The PDK used here is IHP SG13G2 with a modified .lib file: the timing, capacitance and power values were changed, while the .lef, .gds and wire RC files are unchanged. All results below are for the modified .lib, and differ from what the original PDK gives.

[config.mk]
export PLATFORM = ihp-sg13g2
export DESIGN_NAME = fetch_stage
export DESIGN_NICKNAME = d
export VERILOG_FILES = /design/src/rtl/fetch_stage_pkg.sv /design/src/rtl/if_id_reg.sv /design/src/rtl/fetch_stage.sv
export SDC_FILE = /design/constraint.sdc
export NUM_CORES = 1
export LEC_CHECK = 0
export BUFFER_PORTS_ARGS = -buffer_cell sg13g2_buf_2
export CAP_MARGIN = 20
export CORE_AREA = 25 25 151 154
export DETAILED_ROUTE_END_ITERATION = 16
export DIE_AREA = 0 0 176 179
export LIB_FILES = /design/modified/sg13g2_stdcell_typ_1p20V_25C.lib
export SETUP_SLACK_MARGIN = 0.15
export SYNTH_ARGS = -nofsm -noshare
export SYNTH_HDL_FRONTEND = slang
export SYNTH_SLANG_ARGS = --single-unit
[constraint.sdc]
create_clock -name clk -period 1.4 [get_ports clk]
set_input_delay 0.07 -clock clk [delete_from_list [all_inputs] [get_ports clk]]
set_output_delay 0.07 -clock clk [all_outputs]
set_load 0.02 [all_outputs]
[src/rtl/fetch_stage_pkg.sv]
// rtl/fetch_stage_pkg.sv - shared pipeline word width, encodings and fetch FSM states
package fetch_stage_pkg;

  localparam int WORD_W = 16;
  typedef logic [WORD_W-1:0] word_t;

  localparam word_t NOP_ENC  = 16'h0800;
  localparam word_t HALT_ENC = 16'h0000;

  typedef enum logic [1:0] {
    ST_FETCH  = 2'd0,
    ST_WAIT   = 2'd1,
    ST_HALTED = 2'd2
  } fetch_state_e;

  // Sequential PC step; 16-bit modulo by construction.
  function automatic word_t pc_plus2(input word_t pc);
    return pc + word_t'(2);
  endfunction

endpackage

[src/rtl/if_id_reg.sv]
// rtl/if_id_reg.sv - IF/ID pipeline register with write-enable, flush-to-bubble and valid
module if_id_reg
  import fetch_stage_pkg::*;
#(
  parameter logic [WORD_W-1:0] NOP_INSTR = NOP_ENC
) (
  input  logic              clk,
  input  logic              rst_n,
  input  logic              we_i,
  input  logic              flush_i,
  input  logic [WORD_W-1:0] instr_i,
  input  logic [WORD_W-1:0] pcplus2_i,
  input  logic              valid_i,
  output logic [WORD_W-1:0] instr_o,
  output logic [WORD_W-1:0] pcplus2_o,
  output logic              valid_o
);

  logic [WORD_W-1:0] instr_q;
  logic [WORD_W-1:0] pcplus2_q;
  logic              valid_q;

  // Flush wins over write; neither asserted means hold.
  always_ff @(posedge clk or negedge rst_n) begin
    if (!rst_n) begin
      instr_q   <= NOP_INSTR;
      pcplus2_q <= '0;
      valid_q   <= 1'b0;
    end else if (flush_i) begin
      instr_q   <= NOP_INSTR;
      valid_q   <= 1'b0;
    end else if (we_i) begin
      instr_q   <= instr_i;
      pcplus2_q <= pcplus2_i;
      valid_q   <= valid_i;
    end
  end

  assign instr_o   = instr_q;
  assign pcplus2_o = pcplus2_q;
  assign valid_o   = valid_q;

endmodule

[src/rtl/fetch_stage.sv]
// rtl/fetch_stage.sv - instruction fetch: PC, memory handshake FSM, stall hold buffer, redirect and halt
module fetch_stage
  import fetch_stage_pkg::*;
#(
  parameter logic [WORD_W-1:0] RESET_PC   = 16'h0000,
  parameter logic [WORD_W-1:0] NOP_INSTR  = NOP_ENC,
  parameter logic [WORD_W-1:0] HALT_INSTR = HALT_ENC
) (
  input  logic              clk,
  input  logic              rst_n,
  input  logic              stall_in,
  input  logic              branch_taken_in,
  input  logic [WORD_W-1:0] branch_target_in,
  output logic [WORD_W-1:0] imem_addr_out,
  output logic              imem_rd_out,
  input  logic [WORD_W-1:0] imem_data_in,
  input  logic              imem_done_in,
  output logic [WORD_W-1:0] IF_ID_instr_out,
  output logic [WORD_W-1:0] IF_ID_PCplus2_out,
  output logic              IF_ID_valid_out,
  output logic              halt_out,
  output logic              fetch_busy_out
);

  fetch_state_e      state_q, state_d;
  logic [WORD_W-1:0] pc_q, pc_d;
  logic              buf_valid_q, buf_valid_d;
  logic [WORD_W-1:0] buf_data_q, buf_data_d;
  logic              drop_q, drop_d;

  logic              fetch_active;
  logic              mem_done;
  logic              ifid_we;
  logic              ifid_flush;
  logic [WORD_W-1:0] ifid_instr;

  // A full hold buffer already owns the next word, so no new read is issued.
  assign fetch_active = (state_q != ST_HALTED) && !buf_valid_q;
  assign mem_done     = imem_done_in && fetch_active;

  always_ff @(posedge clk or negedge rst_n) begin
    if (!rst_n) begin
      state_q     <= ST_FETCH;
      pc_q        <= RESET_PC;
      buf_valid_q <= 1'b0;
      buf_data_q  <= '0;
      drop_q      <= 1'b0;
    end else begin
      state_q     <= state_d;
      pc_q        <= pc_d;
      buf_valid_q <= buf_valid_d;
      buf_data_q  <= buf_data_d;
      drop_q      <= drop_d;
    end
  end

  always_comb begin
    state_d     = state_q;
    pc_d        = pc_q;
    buf_valid_d = buf_valid_q;
    buf_data_d  = buf_data_q;
    drop_d      = drop_q;
    ifid_we     = 1'b0;
    ifid_flush  = 1'b0;
    ifid_instr  = imem_data_in;

    if (branch_taken_in) begin
      pc_d        = branch_target_in;
      ifid_flush  = 1'b1;
      buf_valid_d = 1'b0;
      state_d     = ST_FETCH;
      // A read still in flight will return a stale word; remember to discard it.
      drop_d      = (drop_q || (state_q == ST_WAIT)) && !imem_done_in;
    end else if (drop_q && mem_done) begin
      drop_d     = 1'b0;
      state_d    = ST_FETCH;
      ifid_flush = !stall_in;
    end else if (stall_in) begin
      if (mem_done) begin
        buf_valid_d = 1'b1;
        buf_data_d  = imem_data_in;
        state_d     = ST_FETCH;
      end else if ((state_q == ST_FETCH) && fetch_active) begin
        state_d = ST_WAIT;
      end
    end else if (buf_valid_q || mem_done) begin
      ifid_instr  = buf_valid_q ? buf_data_q : imem_data_in;
      ifid_we     = 1'b1;
      pc_d        = pc_plus2(pc_q);
      buf_valid_d = 1'b0;
      state_d     = (ifid_instr == HALT_INSTR) ? ST_HALTED : ST_FETCH;
    end else begin
      ifid_flush = 1'b1;
      if (state_q == ST_FETCH) begin
        state_d = ST_WAIT;
      end
    end
  end

  if_id_reg #(
    .NOP_INSTR (NOP_INSTR)
  ) u_if_id (
    .clk       (clk),
    .rst_n     (rst_n),
    .we_i      (ifid_we),
    .flush_i   (ifid_flush),
    .instr_i   (ifid_instr),
    .pcplus2_i (pc_plus2(pc_q)),
    .valid_i   (1'b1),
    .instr_o   (IF_ID_instr_out),
    .pcplus2_o (IF_ID_PCplus2_out),
    .valid_o   (IF_ID_valid_out)
  );

  assign imem_addr_out  = pc_q;
  assign imem_rd_out    = rst_n && fetch_active;
  assign halt_out       = (state_q == ST_HALTED);
  assign fetch_busy_out = (state_q == ST_WAIT);

endmodule

[ihp-sg13g2_excerpts/config.mk]
# From ihp-sg13g2/config.mk (excerpt)
# The design's config.mk overrides what is set with ?=.
export DONT_USE_CELLS += \
sg13g2_lgcp_1 \
sg13g2_sighold \
sg13g2_slgcp_1 \
sg13g2_dfrbp_2
export MIN_ROUTING_LAYER    ?= Metal2
export MAX_ROUTING_LAYER    ?= Metal5
[ihp-sg13g2_excerpts/tech.lef]
# From ihp-sg13g2/lef/sg13g2_tech.lef (excerpt)
LAYER Metal2
  TYPE ROUTING ;
  DIRECTION VERTICAL ;
  PITCH 0.48 ;
  WIDTH 0.20 ;
END Metal2
LAYER Metal3
  TYPE ROUTING ;
  DIRECTION HORIZONTAL ;
  PITCH 0.42 ;
  WIDTH 0.20 ;
END Metal3
LAYER Metal4
  TYPE ROUTING ;
  DIRECTION VERTICAL ;
  PITCH 0.48 ;
  WIDTH 0.20 ;
END Metal4
LAYER Metal5
  TYPE ROUTING ;
  DIRECTION HORIZONTAL ;
  PITCH 0.42 ;
  WIDTH 0.20 ;
END Metal5
# From ihp-sg13g2/lef/sg13g2_stdcell.lef (excerpt)
SITE CoreSite
  CLASS CORE ;
  SIZE 0.48 BY 3.78 ;
END CoreSite
[ihp-sg13g2_excerpts/setRC.tcl]
# From ihp-sg13g2/setRC.tcl (excerpt)
# kohm/um and pF/um, for estimates until the routed wires are extracted.
set_layer_rc -layer Metal2 -resistance 2.53519E-03 -capacitance 1.69121E-04
set_layer_rc -layer Metal3 -resistance 1.54329E-03 -capacitance 1.82832E-04
set_layer_rc -layer Metal4 -resistance 6.31424E-04 -capacitance 1.66454E-04
set_layer_rc -layer Metal5 -resistance 6.84051E-04 -capacitance 8.57431E-05
set_wire_rc -signal -resistance 2.07259E-03 -capacitance 1.73072E-04
set_wire_rc -clock -resistance 2.48603E-03 -capacitance 1.44812E-04
[ihp-sg13g2_excerpts/modified/cells.lib]
/* Modified .lib (not the original IHP SG13G2 values) */
/* Excerpt of the modified library that the flow read. Cells: for some kinds of gate, the type with
   the most instances after synthesis. It also covers part of the worst setup path after layout.
   Delay tables are given for some arcs of that path, cut to the rows and columns near its slews and
   loads. Where several tables fit an arc's edges, the slowest sets its delay; tables that set no
   delay on this path are left out. The other tables are samples, cut to their first index points.
   Everything else is left out. */
/* /design/modified/sg13g2_stdcell_typ_1p20V_25C.lib (modified) */
library (sg13g2_stdcell_typ_1p20V_25C) {
  delay_model : table_lookup;
  capacitive_load_unit (1,pf);
  leakage_power_unit : "1pW";
  time_unit : "1ns";
  voltage_unit : "1V";
  input_threshold_pct_fall : 50;
  input_threshold_pct_rise : 50;
  nom_voltage : 1.2;
  output_threshold_pct_fall : 50;
  output_threshold_pct_rise : 50;
  slew_lower_threshold_pct_fall : 20;
  slew_lower_threshold_pct_rise : 20;
  slew_upper_threshold_pct_fall : 80;
  slew_upper_threshold_pct_rise : 80;
  power_lut_template (POWER_7x7ds1) {
    variable_1 : input_transition_time;
    variable_2 : total_output_net_capacitance;
  }
  lu_table_template (TIMING_DELAY_7x7ds1) {
    variable_1 : input_net_transition;
    variable_2 : total_output_net_capacitance;
  }
  power_lut_template (passive_POWER_7x1ds1) {
    variable_1 : input_transition_time;
  }
  cell (sg13g2_a22oi_1) {
    area : 10.8486;
    cell_leakage_power : 111.092;
    pin (Y) {
      direction : "output";
      function : "!((A1*A2)+(B1*B2))";
      timing () {
        related_pin : "A1";
        timing_sense : negative_unate;
        timing_type : combinational;
        cell_rise (TIMING_DELAY_7x7ds1) {
          index_1 ("0.0186, 0.0966, 0.174");
          index_2 ("0.001, 0.0234, 0.039");
          values ( \
            "0.0540753, 0.18555, 0.275741", \
            "0.082028, 0.218856, 0.30942", \
            "0.0986505, 0.246579, 0.337953" \
          );
        }
      }
    }
    pin (A1) {
      direction : "input";
      capacitance : 0.00260703;
      rise_capacitance : 0.00258768;
      fall_capacitance : 0.00262639;
    }
    pin (A2) {
      direction : "input";
      capacitance : 0.00260038;
      rise_capacitance : 0.00264353;
      fall_capacitance : 0.00255724;
    }
    pin (B1) {
      direction : "input";
      capacitance : 0.00255181;
      rise_capacitance : 0.00266704;
      fall_capacitance : 0.00243659;
    }
    pin (B2) {
      direction : "input";
      capacitance : 0.00253293;
      rise_capacitance : 0.00258618;
      fall_capacitance : 0.00247968;
    }
  }
  cell (sg13g2_and4_1) {
    area : 14.5152;
    cell_leakage_power : 205.077;
    pin (X) {
      direction : "output";
      function : "(A*B*C*D)";
      timing () {
        related_pin : "A";
        timing_sense : positive_unate;
        timing_type : combinational;
        cell_rise (TIMING_DELAY_7x7ds1) {
          index_1 ("0.0186, 0.0966");
          index_2 ("0.001, 0.0234, 0.039");
          values ( \
            "0.161572, 0.279243, 0.34395", \
            "0.204281, 0.322926, 0.387518" \
          );
        }
      }
    }
    pin (A) {
      direction : "input";
      capacitance : 0.00213279;
      rise_capacitance : 0.00212076;
      fall_capacitance : 0.00214483;
    }
    pin (B) {
      direction : "input";
      capacitance : 0.00224621;
      rise_capacitance : 0.00227723;
      fall_capacitance : 0.00221518;
    }
    pin (C) {
      direction : "input";
      capacitance : 0.00224207;
      rise_capacitance : 0.00228147;
      fall_capacitance : 0.00220267;
    }
    pin (D) {
      direction : "input";
      capacitance : 0.00224924;
      rise_capacitance : 0.00229713;
      fall_capacitance : 0.00220133;
    }
  }
  cell (sg13g2_buf_1) {
    area : 7.2576;
    cell_leakage_power : 130.174;
    pin (X) {
      direction : "output";
      function : "A";
    }
    pin (A) {
      direction : "input";
      capacitance : 0.00199178;
      rise_capacitance : 0.0020176;
      fall_capacitance : 0.00196596;
    }
  }
  cell (sg13g2_buf_2) {
    area : 9.072;
    pin (X) {
      direction : "output";
      function : "A";
      timing () {
        related_pin : "A";
        timing_sense : positive_unate;
        timing_type : combinational;
        cell_fall (TIMING_DELAY_7x7ds1) {
          index_1 ("0.0966, 0.174");
          index_2 ("0.001, 0.0468");
          values ( \
            "0.120688, 0.198585", \
            "0.150266, 0.230525" \
          );
        }
      }
    }
    pin (A) {
      direction : "input";
      capacitance : 0.00230495;
      rise_capacitance : 0.00234344;
      fall_capacitance : 0.00226646;
    }
  }
  cell (sg13g2_dfrbpq_1) {
    area : 48.9888;
    cell_leakage_power : 454.359;
    pin (Q) {
      direction : "output";
      function : "IQ";
    }
    pin (CLK) {
      direction : "input";
      capacitance : 0.00252041;
      rise_capacitance : 0.00270211;
      fall_capacitance : 0.00230842;
      internal_power () {
        rise_power (passive_POWER_7x1ds1) {
          index_1 ("0.0186, 0.0966, 0.174");
          values ( \
            "0.0163493, 0.0157775, 0.0158166" \
          );
        }
      }
    }
    pin (D) {
      direction : "input";
      capacitance : 0.00129185;
      rise_capacitance : 0.00128267;
      fall_capacitance : 0.00130105;
    }
    pin (RESET_B) {
      direction : "input";
      capacitance : 0.00462886;
      rise_capacitance : 0.0046379;
      fall_capacitance : 0.00462133;
    }
    ff (IQ,IQN) {
      clear : "RESET_B'";
      clocked_on : "CLK";
      next_state : "D";
    }
  }
  cell (sg13g2_dfrbpq_2) {
    area : 50.8032;
    pin (Q) {
      direction : "output";
      function : "IQ";
      timing () {
        related_pin : "CLK";
        timing_sense : non_unate;
        timing_type : rising_edge;
        cell_rise (TIMING_DELAY_7x7ds1) {
          index_1 ("0.0186, 0.0966, 0.174");
          index_2 ("0.001, 0.0468, 0.078");
          values ( \
            "0.135658, 0.193788, 0.229071", \
            "0.166073, 0.224196, 0.259452", \
            "0.186879, 0.244989, 0.280212" \
          );
        }
      }
    }
    pin (CLK) {
      direction : "input";
      capacitance : 0.00252894;
      rise_capacitance : 0.00271095;
      fall_capacitance : 0.0023166;
    }
    pin (D) {
      direction : "input";
      capacitance : 0.00129518;
      rise_capacitance : 0.00128613;
      fall_capacitance : 0.00130425;
    }
    pin (RESET_B) {
      direction : "input";
      capacitance : 0.00466896;
      rise_capacitance : 0.00467838;
      fall_capacitance : 0.0046611;
    }
    ff (IQ,IQN) {
      clear : "RESET_B'";
      clocked_on : "CLK";
      next_state : "D";
    }
  }
  cell (sg13g2_inv_1) {
    area : 5.4432;
    cell_leakage_power : 65.5233;
    pin (Y) {
      direction : "output";
      function : "!(A)";
      timing () {
        related_pin : "A";
        timing_sense : negative_unate;
        timing_type : combinational;
        cell_rise (TIMING_DELAY_7x7ds1) {
          index_1 ("0.0186, 0.0966, 0.174");
          index_2 ("0.001, 0.0234, 0.039");
          values ( \
            "0.0199478, 0.08235, 0.124293", \
            "0.0386384, 0.123558, 0.167172", \
            "0.0479755, 0.156199, 0.2049" \
          );
        }
      }
    }
    pin (A) {
      direction : "input";
      capacitance : 0.00272408;
      rise_capacitance : 0.00277324;
      fall_capacitance : 0.00267492;
    }
  }
  cell (sg13g2_mux2_1) {
    area : 18.144;
    cell_leakage_power : 192.144;
    pin (X) {
      direction : "output";
      function : "(!S*A0)+(S*A1)";
      timing () {
        related_pin : "A0";
        timing_sense : positive_unate;
        timing_type : combinational;
        cell_rise (TIMING_DELAY_7x7ds1) {
          index_1 ("0.0186, 0.0966");
          index_2 ("0.001, 0.0234, 0.039");
          values ( \
            "0.0972031, 0.184091, 0.238706", \
            "0.140898, 0.228195, 0.282929" \
          );
        }
      }
      internal_power () {
        related_pin : "S";
        rise_power (POWER_7x7ds1) {
          index_1 ("0.0186, 0.0966");
          index_2 ("0.001, 0.0234, 0.039");
          values ( \
            "0.0106198, 0.0110651, 0.0110973", \
            "0.010513, 0.0109357, 0.011004" \
          );
        }
      }
    }
    pin (A0) {
      direction : "input";
      capacitance : 0.00228005;
      rise_capacitance : 0.00231487;
      fall_capacitance : 0.00224523;
    }
    pin (A1) {
      direction : "input";
      capacitance : 0.00236538;
      rise_capacitance : 0.00240006;
      fall_capacitance : 0.0023307;
    }
    pin (S) {
      direction : "input";
      capacitance : 0.00414125;
      rise_capacitance : 0.0041792;
      fall_capacitance : 0.0041033;
    }
  }
  cell (sg13g2_nand2_1) {
    area : 7.2576;
    cell_leakage_power : 100.745;
    pin (Y) {
      direction : "output";
      function : "!(A*B)";
    }
    pin (A) {
      direction : "input";
      capacitance : 0.00216445;
      rise_capacitance : 0.00219573;
      fall_capacitance : 0.00213317;
    }
    pin (B) {
      direction : "input";
      capacitance : 0.00223359;
      rise_capacitance : 0.00232202;
      fall_capacitance : 0.00214515;
    }
  }
  cell (sg13g2_nand4_1) {
    area : 10.8864;
    pin (Y) {
      direction : "output";
      function : "!(A*B*C*D)";
      timing () {
        related_pin : "C";
        timing_sense : negative_unate;
        timing_type : combinational;
        cell_fall (TIMING_DELAY_7x7ds1) {
          index_1 ("0.0186, 0.0966");
          index_2 ("0.001, 0.0234, 0.039");
          values ( \
            "0.106906, 0.347104, 0.512488", \
            "0.141534, 0.387588, 0.553535" \
          );
        }
      }
    }
    pin (A) {
      direction : "input";
      capacitance : 0.00215327;
      rise_capacitance : 0.00217685;
      fall_capacitance : 0.00212969;
    }
    pin (B) {
      direction : "input";
      capacitance : 0.00225775;
      rise_capacitance : 0.00233023;
      fall_capacitance : 0.00218527;
    }
    pin (C) {
      direction : "input";
      capacitance : 0.0022718;
      rise_capacitance : 0.00235381;
      fall_capacitance : 0.00218979;
    }
    pin (D) {
      direction : "input";
      capacitance : 0.00224951;
      rise_capacitance : 0.00234095;
      fall_capacitance : 0.00215806;
    }
  }
  cell (sg13g2_nor2_1) {
    area : 7.2576;
    cell_leakage_power : 135.165;
    pin (Y) {
      direction : "output";
      function : "!(A+B)";
    }
    pin (A) {
      direction : "input";
      capacitance : 0.00334475;
      rise_capacitance : 0.0033134;
      fall_capacitance : 0.0033761;
    }
    pin (B) {
      direction : "input";
      capacitance : 0.00321097;
      rise_capacitance : 0.00329205;
      fall_capacitance : 0.00312987;
    }
  }
  cell (sg13g2_nor4_2) {
    area : 21.7728;
    pin (Y) {
      direction : "output";
      function : "!(A+B+C+D)";
      timing () {
        related_pin : "C";
        timing_sense : negative_unate;
        timing_type : combinational;
        cell_rise (TIMING_DELAY_7x7ds1) {
          index_1 ("0.0186, 0.0966, 0.174");
          index_2 ("0.001, 0.0468");
          values ( \
            "0.109788, 0.439807", \
            "0.138198, 0.471155", \
            "0.157296, 0.5003" \
          );
        }
      }
    }
    pin (A) {
      direction : "input";
      capacitance : 0.00633477;
      rise_capacitance : 0.00626159;
      fall_capacitance : 0.00640794;
    }
    pin (B) {
      direction : "input";
      capacitance : 0.00628888;
      rise_capacitance : 0.00626979;
      fall_capacitance : 0.00630795;
    }
    pin (C) {
      direction : "input";
      capacitance : 0.00623927;
      rise_capacitance : 0.00627017;
      fall_capacitance : 0.00620837;
    }
    pin (D) {
      direction : "input";
      capacitance : 0.00608737;
      rise_capacitance : 0.00629055;
      fall_capacitance : 0.00588419;
    }
  }
  cell (sg13g2_o21ai_1) {
    area : 9.072;
    cell_leakage_power : 155.767;
    pin (Y) {
      direction : "output";
      function : "!((A1+A2)*B1)";
      timing () {
        related_pin : "A2";
        timing_sense : negative_unate;
        timing_type : combinational;
        cell_fall (TIMING_DELAY_7x7ds1) {
          index_1 ("0.0966, 0.174, 0.3294");
          index_2 ("0.001, 0.0234");
          values ( \
            "0.080084, 0.215988", \
            "0.0963473, 0.252995", \
            "0.115586, 0.312588" \
          );
        }
      }
    }
    pin (A1) {
      direction : "input";
      capacitance : 0.00249495;
      rise_capacitance : 0.00256349;
      fall_capacitance : 0.0024264;
    }
    pin (A2) {
      direction : "input";
      capacitance : 0.00247204;
      rise_capacitance : 0.00261038;
      fall_capacitance : 0.00233371;
    }
    pin (B1) {
      direction : "input";
      capacitance : 0.00237513;
      rise_capacitance : 0.00244172;
      fall_capacitance : 0.00230853;
    }
  }
  cell (sg13g2_or2_1) {
    area : 9.072;
    cell_leakage_power : 130.98;
    pin (X) {
      direction : "output";
      function : "(A+B)";
    }
    pin (A) {
      direction : "input";
      capacitance : 0.00244406;
      rise_capacitance : 0.00243471;
      fall_capacitance : 0.00245341;
    }
    pin (B) {
      direction : "input";
      capacitance : 0.00227415;
      rise_capacitance : 0.00232547;
      fall_capacitance : 0.00222282;
    }
  }
  cell (sg13g2_or3_2) {
    area : 14.5152;
    pin (X) {
      direction : "output";
      function : "(A+B+C)";
      timing () {
        related_pin : "C";
        timing_sense : positive_unate;
        timing_type : combinational;
        cell_fall (TIMING_DELAY_7x7ds1) {
          index_1 ("0.0186, 0.0966");
          index_2 ("0.001, 0.0468");
          values ( \
            "0.157451, 0.254935", \
            "0.189311, 0.28659" \
          );
        }
      }
    }
    pin (A) {
      direction : "input";
      capacitance : 0.00255983;
      rise_capacitance : 0.00256804;
      fall_capacitance : 0.00255162;
    }
    pin (B) {
      direction : "input";
      capacitance : 0.00249632;
      rise_capacitance : 0.00253077;
      fall_capacitance : 0.00246188;
    }
    pin (C) {
      direction : "input";
      capacitance : 0.00237274;
      rise_capacitance : 0.00247005;
      fall_capacitance : 0.00227544;
    }
  }
  cell (sg13g2_xnor2_1) {
    area : 14.5152;
    cell_leakage_power : 257.092;
    pin (Y) {
      direction : "output";
      function : "!(A^B)";
      timing () {
        related_pin : "B";
        timing_sense : positive_unate;
        timing_type : combinational;
        when : "A";
        cell_rise (TIMING_DELAY_7x7ds1) {
          index_1 ("0.174, 0.3294");
          index_2 ("0.001, 0.0234");
          values ( \
            "0.159399, 0.250084", \
            "0.198901, 0.292857" \
          );
        }
      }
      internal_power () {
        related_pin : "B";
        rise_power (POWER_7x7ds1) {
          index_1 ("0.0186, 0.0966, 0.174");
          index_2 ("0.001, 0.0234");
          values ( \
            "0.00787511, 0.00784238", \
            "0.0075413, 0.00769737", \
            "0.00754682, 0.00771117" \
          );
        }
      }
    }
    pin (A) {
      direction : "input";
      capacitance : 0.00511583;
      rise_capacitance : 0.00514603;
      fall_capacitance : 0.00508563;
    }
    pin (B) {
      direction : "input";
      capacitance : 0.00463036;
      rise_capacitance : 0.00464975;
      fall_capacitance : 0.00461098;
    }
  }
}
Results with the modified .lib:
---- After elaboration in Yosys (flattened, before gate mapping) ----
Cells that the tools add are included.
word-level totals
  register bits ........................... 69
  bits of input ports ..................... 37
  output and inout bits ................... 52
  logic and storage cells ................. 78
cells by class
  add/subtract/negate cells ............... 1
  equality and inequality tests ........... 7
  mux-type cells .......................... 36
  bitwise operators ....................... 3
  reduce and logical (&&, ||, !) cells .... 23
operators by type and width
  operator                                               number
  two-way mux 16 bit                                     11
  two-way mux 1 bit                                      17
  adder 16 x 2 -> 16 bit, second input constant          1
  zero test 16 bit                                       1
  two-way mux 2 bit                                      8
  logical AND 1 bit                                      6
  AND reduction 3 bit                                    2
  nonzero test 2 bit                                     3
  inequality test 5 x 1 -> 1 bit, second input constant  1
  nonzero test 5 bit                                     1
  inequality test 2 bit, second input constant           2
  AND reduction 2 bit                                    2
  AND reduction 4 bit                                    1
  zero test 1 bit                                        3
  inequality test 3 x 1 -> 1 bit, second input constant  1
  inverter 1 bit                                         3
  nonzero test 3 bit                                     1
  == test 2 x 1 -> 1 bit, second input constant          1
  == test 2 bit, second input constant                   1
  zero test 2 bit                                        1
  logical OR 1 bit                                       2
  inequality test 2 x 1 -> 1 bit, second input constant  1

---- Logic depth before layout (Yosys ltp) ----
  depth in word-level cells ............... 10
  depth in mapped cells ................... 8
  mapped depth without buffers ............ 6

---- Modules after synthesis ----
From an unflattened synthesis, not the netlist that was laid out.
unflattened totals
  cell total of the unflattened synthesis .. 330
  area total of the unflattened synthesis .. 6377.6 µm²
modules (own cells, without submodules)
  module       instances  cells an instance  area an instance (µm²)  seq. area each (µm²)
  fetch_stage  1          221                3935.4                  1763.6
  if_id_reg    1          109                2442.2                  1616.6

---- Worst setup path before layout ----
No wires, ideal clock.
  path kind ............................... reg2reg
  from .................................... reg pc_q[1], in the netlist imem_addr_out[1]
  to ...................................... reg pc_q[15], in the netlist imem_addr_out[15]
  library setup time ...................... 105 ps
  arrival ................................. 1239 ps
  data required time ...................... 1295 ps
  path slack .............................. 56 ps
  cell stages (with the launch flop) ...... 7
  path buffers ............................ 1
  period minus slack after synthesis ...... 1344 ps
  cells stage by stage .................... dfrbpq_1 nand4_1 or3_1 buf_8 nor4_2 xnor2_1 o21ai_1
between the ends
  word-level cells in the longest chain between the ends .. 5
RTL lines
  element                 line                   RTL
  from (decl)             fetch_stage.sv:26      logic [WORD_W-1:0] pc_q, pc_d;
  from (signal assigned)  fetch_stage.sv:50      pc_q <= pc_d;
  adder 16 x 2 -> 16 bit  fetch_stage_pkg.sv:18  return pc + word_t'(2);
  two-way mux 16 bit      fetch_stage.sv:86      end else if (buf_valid_q || mem_done) begin
  two-way mux 16 bit      fetch_stage.sv:78      end else if (stall_in) begin
  two-way mux 16 bit      fetch_stage.sv:74      end else if (drop_q && mem_done) begin
  two-way mux 16 bit      fetch_stage.sv:67      if (branch_taken_in) begin
Every way passes these cells. The select of a mux whose other input is x is not followed.
A chain may end at the register's enable or synchronous reset.

---- Worst setup path after layout ----
  from .................................... reg pc_q[3], in the netlist imem_addr_out[3]
  to ...................................... reg pc_q[15], in the netlist imem_addr_out[15]
The elaborated chain is that of the path after synthesis.

---- Use of the excerpt's cells after synthesis ----
instances and area
  library cell                   number  area (µm²)
  dfrbpq_1                       69      3380.2
  mux2_1                         36      653.2
  xnor2_1                        23      333.8
  inv_1                          22      119.8
  nor2_1                         21      152.4
  nand2_1                        20      145.2
  a22oi_1                        16      173.6
  o21ai_1                        16      145.2
  buf_1                          10      72.6
  buf_2                          5       45.4
  nand4_1                        4       43.5
  nor4_2                         3       65.3
  and4_1                         2       29.0
  or2_1                          2       18.1
  or3_2                          1       14.5
  types not in the excerpt (17)  70      763.9
  all cells                      320     6155.7

---- Cell delays on the worst setup path of the routed design ----
Extracted parasitics: loads include the wires, and delays are computed at the effective capacitance, not at the whole load.
start of the path
  path kind ............................... reg2reg
  clock arrival at the launching flip-flop .. 0.4004 ns
arcs
  library cell  timing arc  transitions   input wire delay (ns)  slew at the input (ns)  load (pF)  cell delay (ns)
  dfrbpq_2      CLK -> Q    rise -> rise  0.0000                 0.0405                  0.0108     0.1566
  nand4_1       C -> Y      rise -> fall  0.0001                 0.0293                  0.0049     0.1534
  buf_2         A -> X      fall -> fall  0.0000                 0.1240                  0.0170     0.1585
  or3_2         C -> X      fall -> fall  0.0004                 0.0505                  0.0438     0.2611
  nor4_2        C -> Y      fall -> rise  0.0003                 0.1193                  0.0065     0.1842
  xnor2_1       B -> Y      rise -> rise  0.0001                 0.1756                  0.0032     0.1686
  o21ai_1       A2 -> Y     rise -> fall  0.0000                 0.1071                  0.0021     0.0893
end of the path
  arrival ................................. 1.5729 ns
  data required time ...................... 1.7010 ns
  path slack .............................. 0.1282 ns

Results with the modified .lib:
==> results_dict.tcl <==
set metrics [dict create \
    areaGrowthSynthToFinish_pct 37.14 \
    clockBufferDepth 2 \
    cp.depth 6 \
    reg2reg_slack_ns 0.13 \
    grt_pass1_wl_mm 20.51 \
    ios 89 \
    p_sw_uw 1015 \
    pwr-share-comb_pct 11.7 \
    slew_viol_final 0 \
    worstHoldPathType "in2reg" \
    critical_path.top_delay_family "simple AND/OR/NAND/NOR gates" \
    synth_seq_cells 69 \
    antenna_found_initial 0 \
    grt_pass1_vias 3097 \
    diodes 0 \
    synth_top_cell_by_area "dfrbpq_1" \
    worst_slew_pin_slew_ns 0.2814 \
    nFillCells 862 \
    p_leak_uw 0.7586 \
    grt_use_total_pct 5.855 \
    startpoint_type "flop" \
    p_int_uw 6057 \
    holdPathStages 3 \
    taps 0 \
    multi_input_area_sq_mm 0.002529 \
    grt_setup_unrepaired "true" \
    drv_fanout 1 \
    tritoncts "built" \
    cts_buffers 17 \
    crit_buf_inv 1 \
    initial_core_util_pct 39.39 \
    hold_viol_final 0 \
    drive_gt1_share_pct 29.13 \
    row_count 33 \
    ant_nets 0 \
    fin_crit_sh_pct 90.84 \
    drt-wirelength-per-cell_um 26.62 \
    yosys.area.top_type_share_pct 54.91 \
    setup-tns-final_ns 0 \
    cts_num_sinks 69 \
    status "complete, but fails checks" \
    setup_viol 0 \
    fmax_ghz 0.7863 \
    crit_path_end_kind "flop" \
    syn_avg_cell_area_sq_um 19.24 \
    violations "max-fanout violations" \
    clkLatencyLatePin_ns 0.41 \
    synth_cell_type_count 32 \
    cp_cell_sequence "nand4_1, buf_2, or3_2, nor4_2, xnor2_1, o21ai_1" \
    ff2ff_path_depth 6 \
    p_seq_share_pct 64.5 \
    arrival_ns 1.57 \
    p_clk_share_pct 23.8 \
    htree_num_levels 4 \
    fin_util_pct 54.02 \
    slew_headroom_pct 88.78 \
    ir_drop_mv 12.48 \
    ff_latch_area_sq_mm 0.003389 \
    drv_cap 0 \
    syn_area_sq_mm 0.006156 \
    cp_max_fo 6 \
    min_period_ns 1.272 \
    critPathMaxStageDelay_ns 0.26 \
    postSynthCellCount 320 \
    place_hpwl_mm 10.08 \
    grt.overflow.total 0 \
    die_height_um 179 \
    cts_root_buffer "buf_4" \
    drc_errors 0 \
    crit_type "reg2reg" \
    die_x_um 176 \
    grt_max_degree 17 \
    syn_nets 357 \
    port_buffers 88 \
    dieArea_sq_mm 0.03150 \
    coreArea_sq_mm 0.01563 \
    yosys_warnings 1 \
    drtPass1Iterations 4 \
    synth_flop_cell "dfrbpq_1" \
    nets 543 \
    place.gp.congestion 0.5384 \
    wl_mm 13.71 \
    path_clk_slew_ns 0.04 \
    synthTopCellsByCount "69 x dfrbpq_1, 36 x mux2_1, 23 x xnor2_1" \
    vias 2898 \
    sw_frac_of_total_pct 14.35 \
    crit_required_ns 1.70 \
    synth_most_common_cell "dfrbpq_1" \
    drt_iter0_markers 186 \
    crit_slowest_cell "or3_2" \
    clock_skew_ns 0.006056 \
    ys_seq_area_share_pct 54.91 \
    routed_via_density 5.627 \
    power_per_cell_area_mw_per_mm2 837.8 \
    netlist_top_cells_area "dfrbpq_1 55%, mux2_1 11%, xnor2_1 5.4%" \
]
[registers in the layout, summed over array words and instances, names as in the netlist]
signal and cells:
u_if_id.pcplus2_o 16, drop_q 1, buf_data_q 16, imem_addr_out 16, buf_valid_q 1, u_if_id.valid_o 1, u_if_id.instr_o 16, state_q 2
[tightest hold or removal path: cells and delay by family]
kind	cells	cell delay [ns]
compound gates	1	0.10
buf+inv	2	0.26
[layer usage]
layer / track usage [%] / part of all wire [%] / wire length, um / up-vias
Metal2: 14.11 / 53 / 7246 / 1329
Metal1: - / - / - / 1540
Metal3: 9.804 / 46 / 6280 / 29
Metal4: 0 / 1.3 / 182 / 0
Metal5: 0 / 0 / 0 / -
[layout make-up]
| cell class | count | share of cell area [%] |
|---|---|---|
| sequential | 69 | 40.15 |
| multi-input combinational | 210 | 29.96 |
| timing repair buffer | 186 | 23.10 |
| clock buffer | 17 | 4.642 |
| inverter | 22 | 1.440 |
| clock inverter | 11 | 0.7092 |
[through the flow]
step           hold WS (ns)  power (uW)  cell area [sq um]  setup WS (ns)  cells
6_report            0.05878        7073               8442         0.1282    515
5_1_grt             0.04264        7302               8442        0.07855    515
4_1_cts             0.03424        7110               8275         0.1205    507
3_5_place_dp         0.2575        5333               7138        0.02285    434
3_3_place_gp         0.2532        5318               7138        0.07145    434
2_1_floorplan        0.1486        4981               6178         0.1245    320
[placed cells by master, fill, tap and decap left out, types with 8 or more instances in the layout]
cell type | synthesis | layout
a21oi_1 | 16 | 16
a22oi_1 | 16 | 16
buf_1 | 10 | 45
buf_2 | 5 | 98
buf_8 | 3 | 21
dfrbpq_1 | 69 | 64
dlygate4sd3_1 | 0 | 36
inv_1 | 22 | 32
mux2_1 | 36 | 36
nand2_1 | 20 | 18
nor2_1 | 21 | 17
nor4_1 | 10 | 8
o21ai_1 | 16 | 16
xnor2_1 | 23 | 23
[power groups by stage]
stage | logic [uW] | registers (uW) | clock network [uW]
after floorplan | 291 | 4690 | 0
after global placement | 710 | 4610 | 0
after detailed placement | 714 | 4620 | 0
after CTS | 824 | 4560 | 1720
after global routing | 900 | 4590 | 1820
final | 826 | 4560 | 1680
[path summary, 6_finish.rpt]
| check | start | endpoint |
|---|---|---|
| worst max-delay path | imem_addr_out[3]$_DFFE_PN0P_ | imem_addr_out[15]$_DFFE_PN0P_ |
| worst min-delay path | branch_taken_in | imem_addr_out[11]$_DFFE_PN0P_ |
| worst max register to register | imem_addr_out[3]$_DFFE_PN0P_ | imem_addr_out[15]$_DFFE_PN0P_ |
| worst min register to register | u_if_id.valid_o$_DFFE_PN0P_ | u_if_id.valid_o$_DFFE_PN0P_ |
| max in group asynchronous | rst_n | u_if_id.pcplus2_o[8]$_DFFE_PN0P_ |
| min in group asynchronous | rst_n | u_if_id.instr_o[14]$_DFFE_PN0P_ |
[what timing repair did]
item / CTS / global route
setup buffers: 9 / 8
pin swaps: 5 / 15
resized for setup: 10 / 20
endpoints found under the setup margin: 26 / 40
hold buffers: 36 / 0
endpoints found under the hold margin: 55 / 0
[logic make-up after synthesis]
| logic type | count (synthesis) | share of synthesized area (%) |
|---|---|---|
| buffers and inverters | 41 | 5.247 |
| AND/OR/NAND/NOR | 94 | 14.21 |
| multiplexers | 36 | 10.61 |
| flip-flops | 69 | 54.91 |
| AO/OA/AOI/OAI | 51 | 8.184 |
| XOR/XNOR | 29 | 6.838 |
Note: power is estimated with default switching activity, not from simulation.
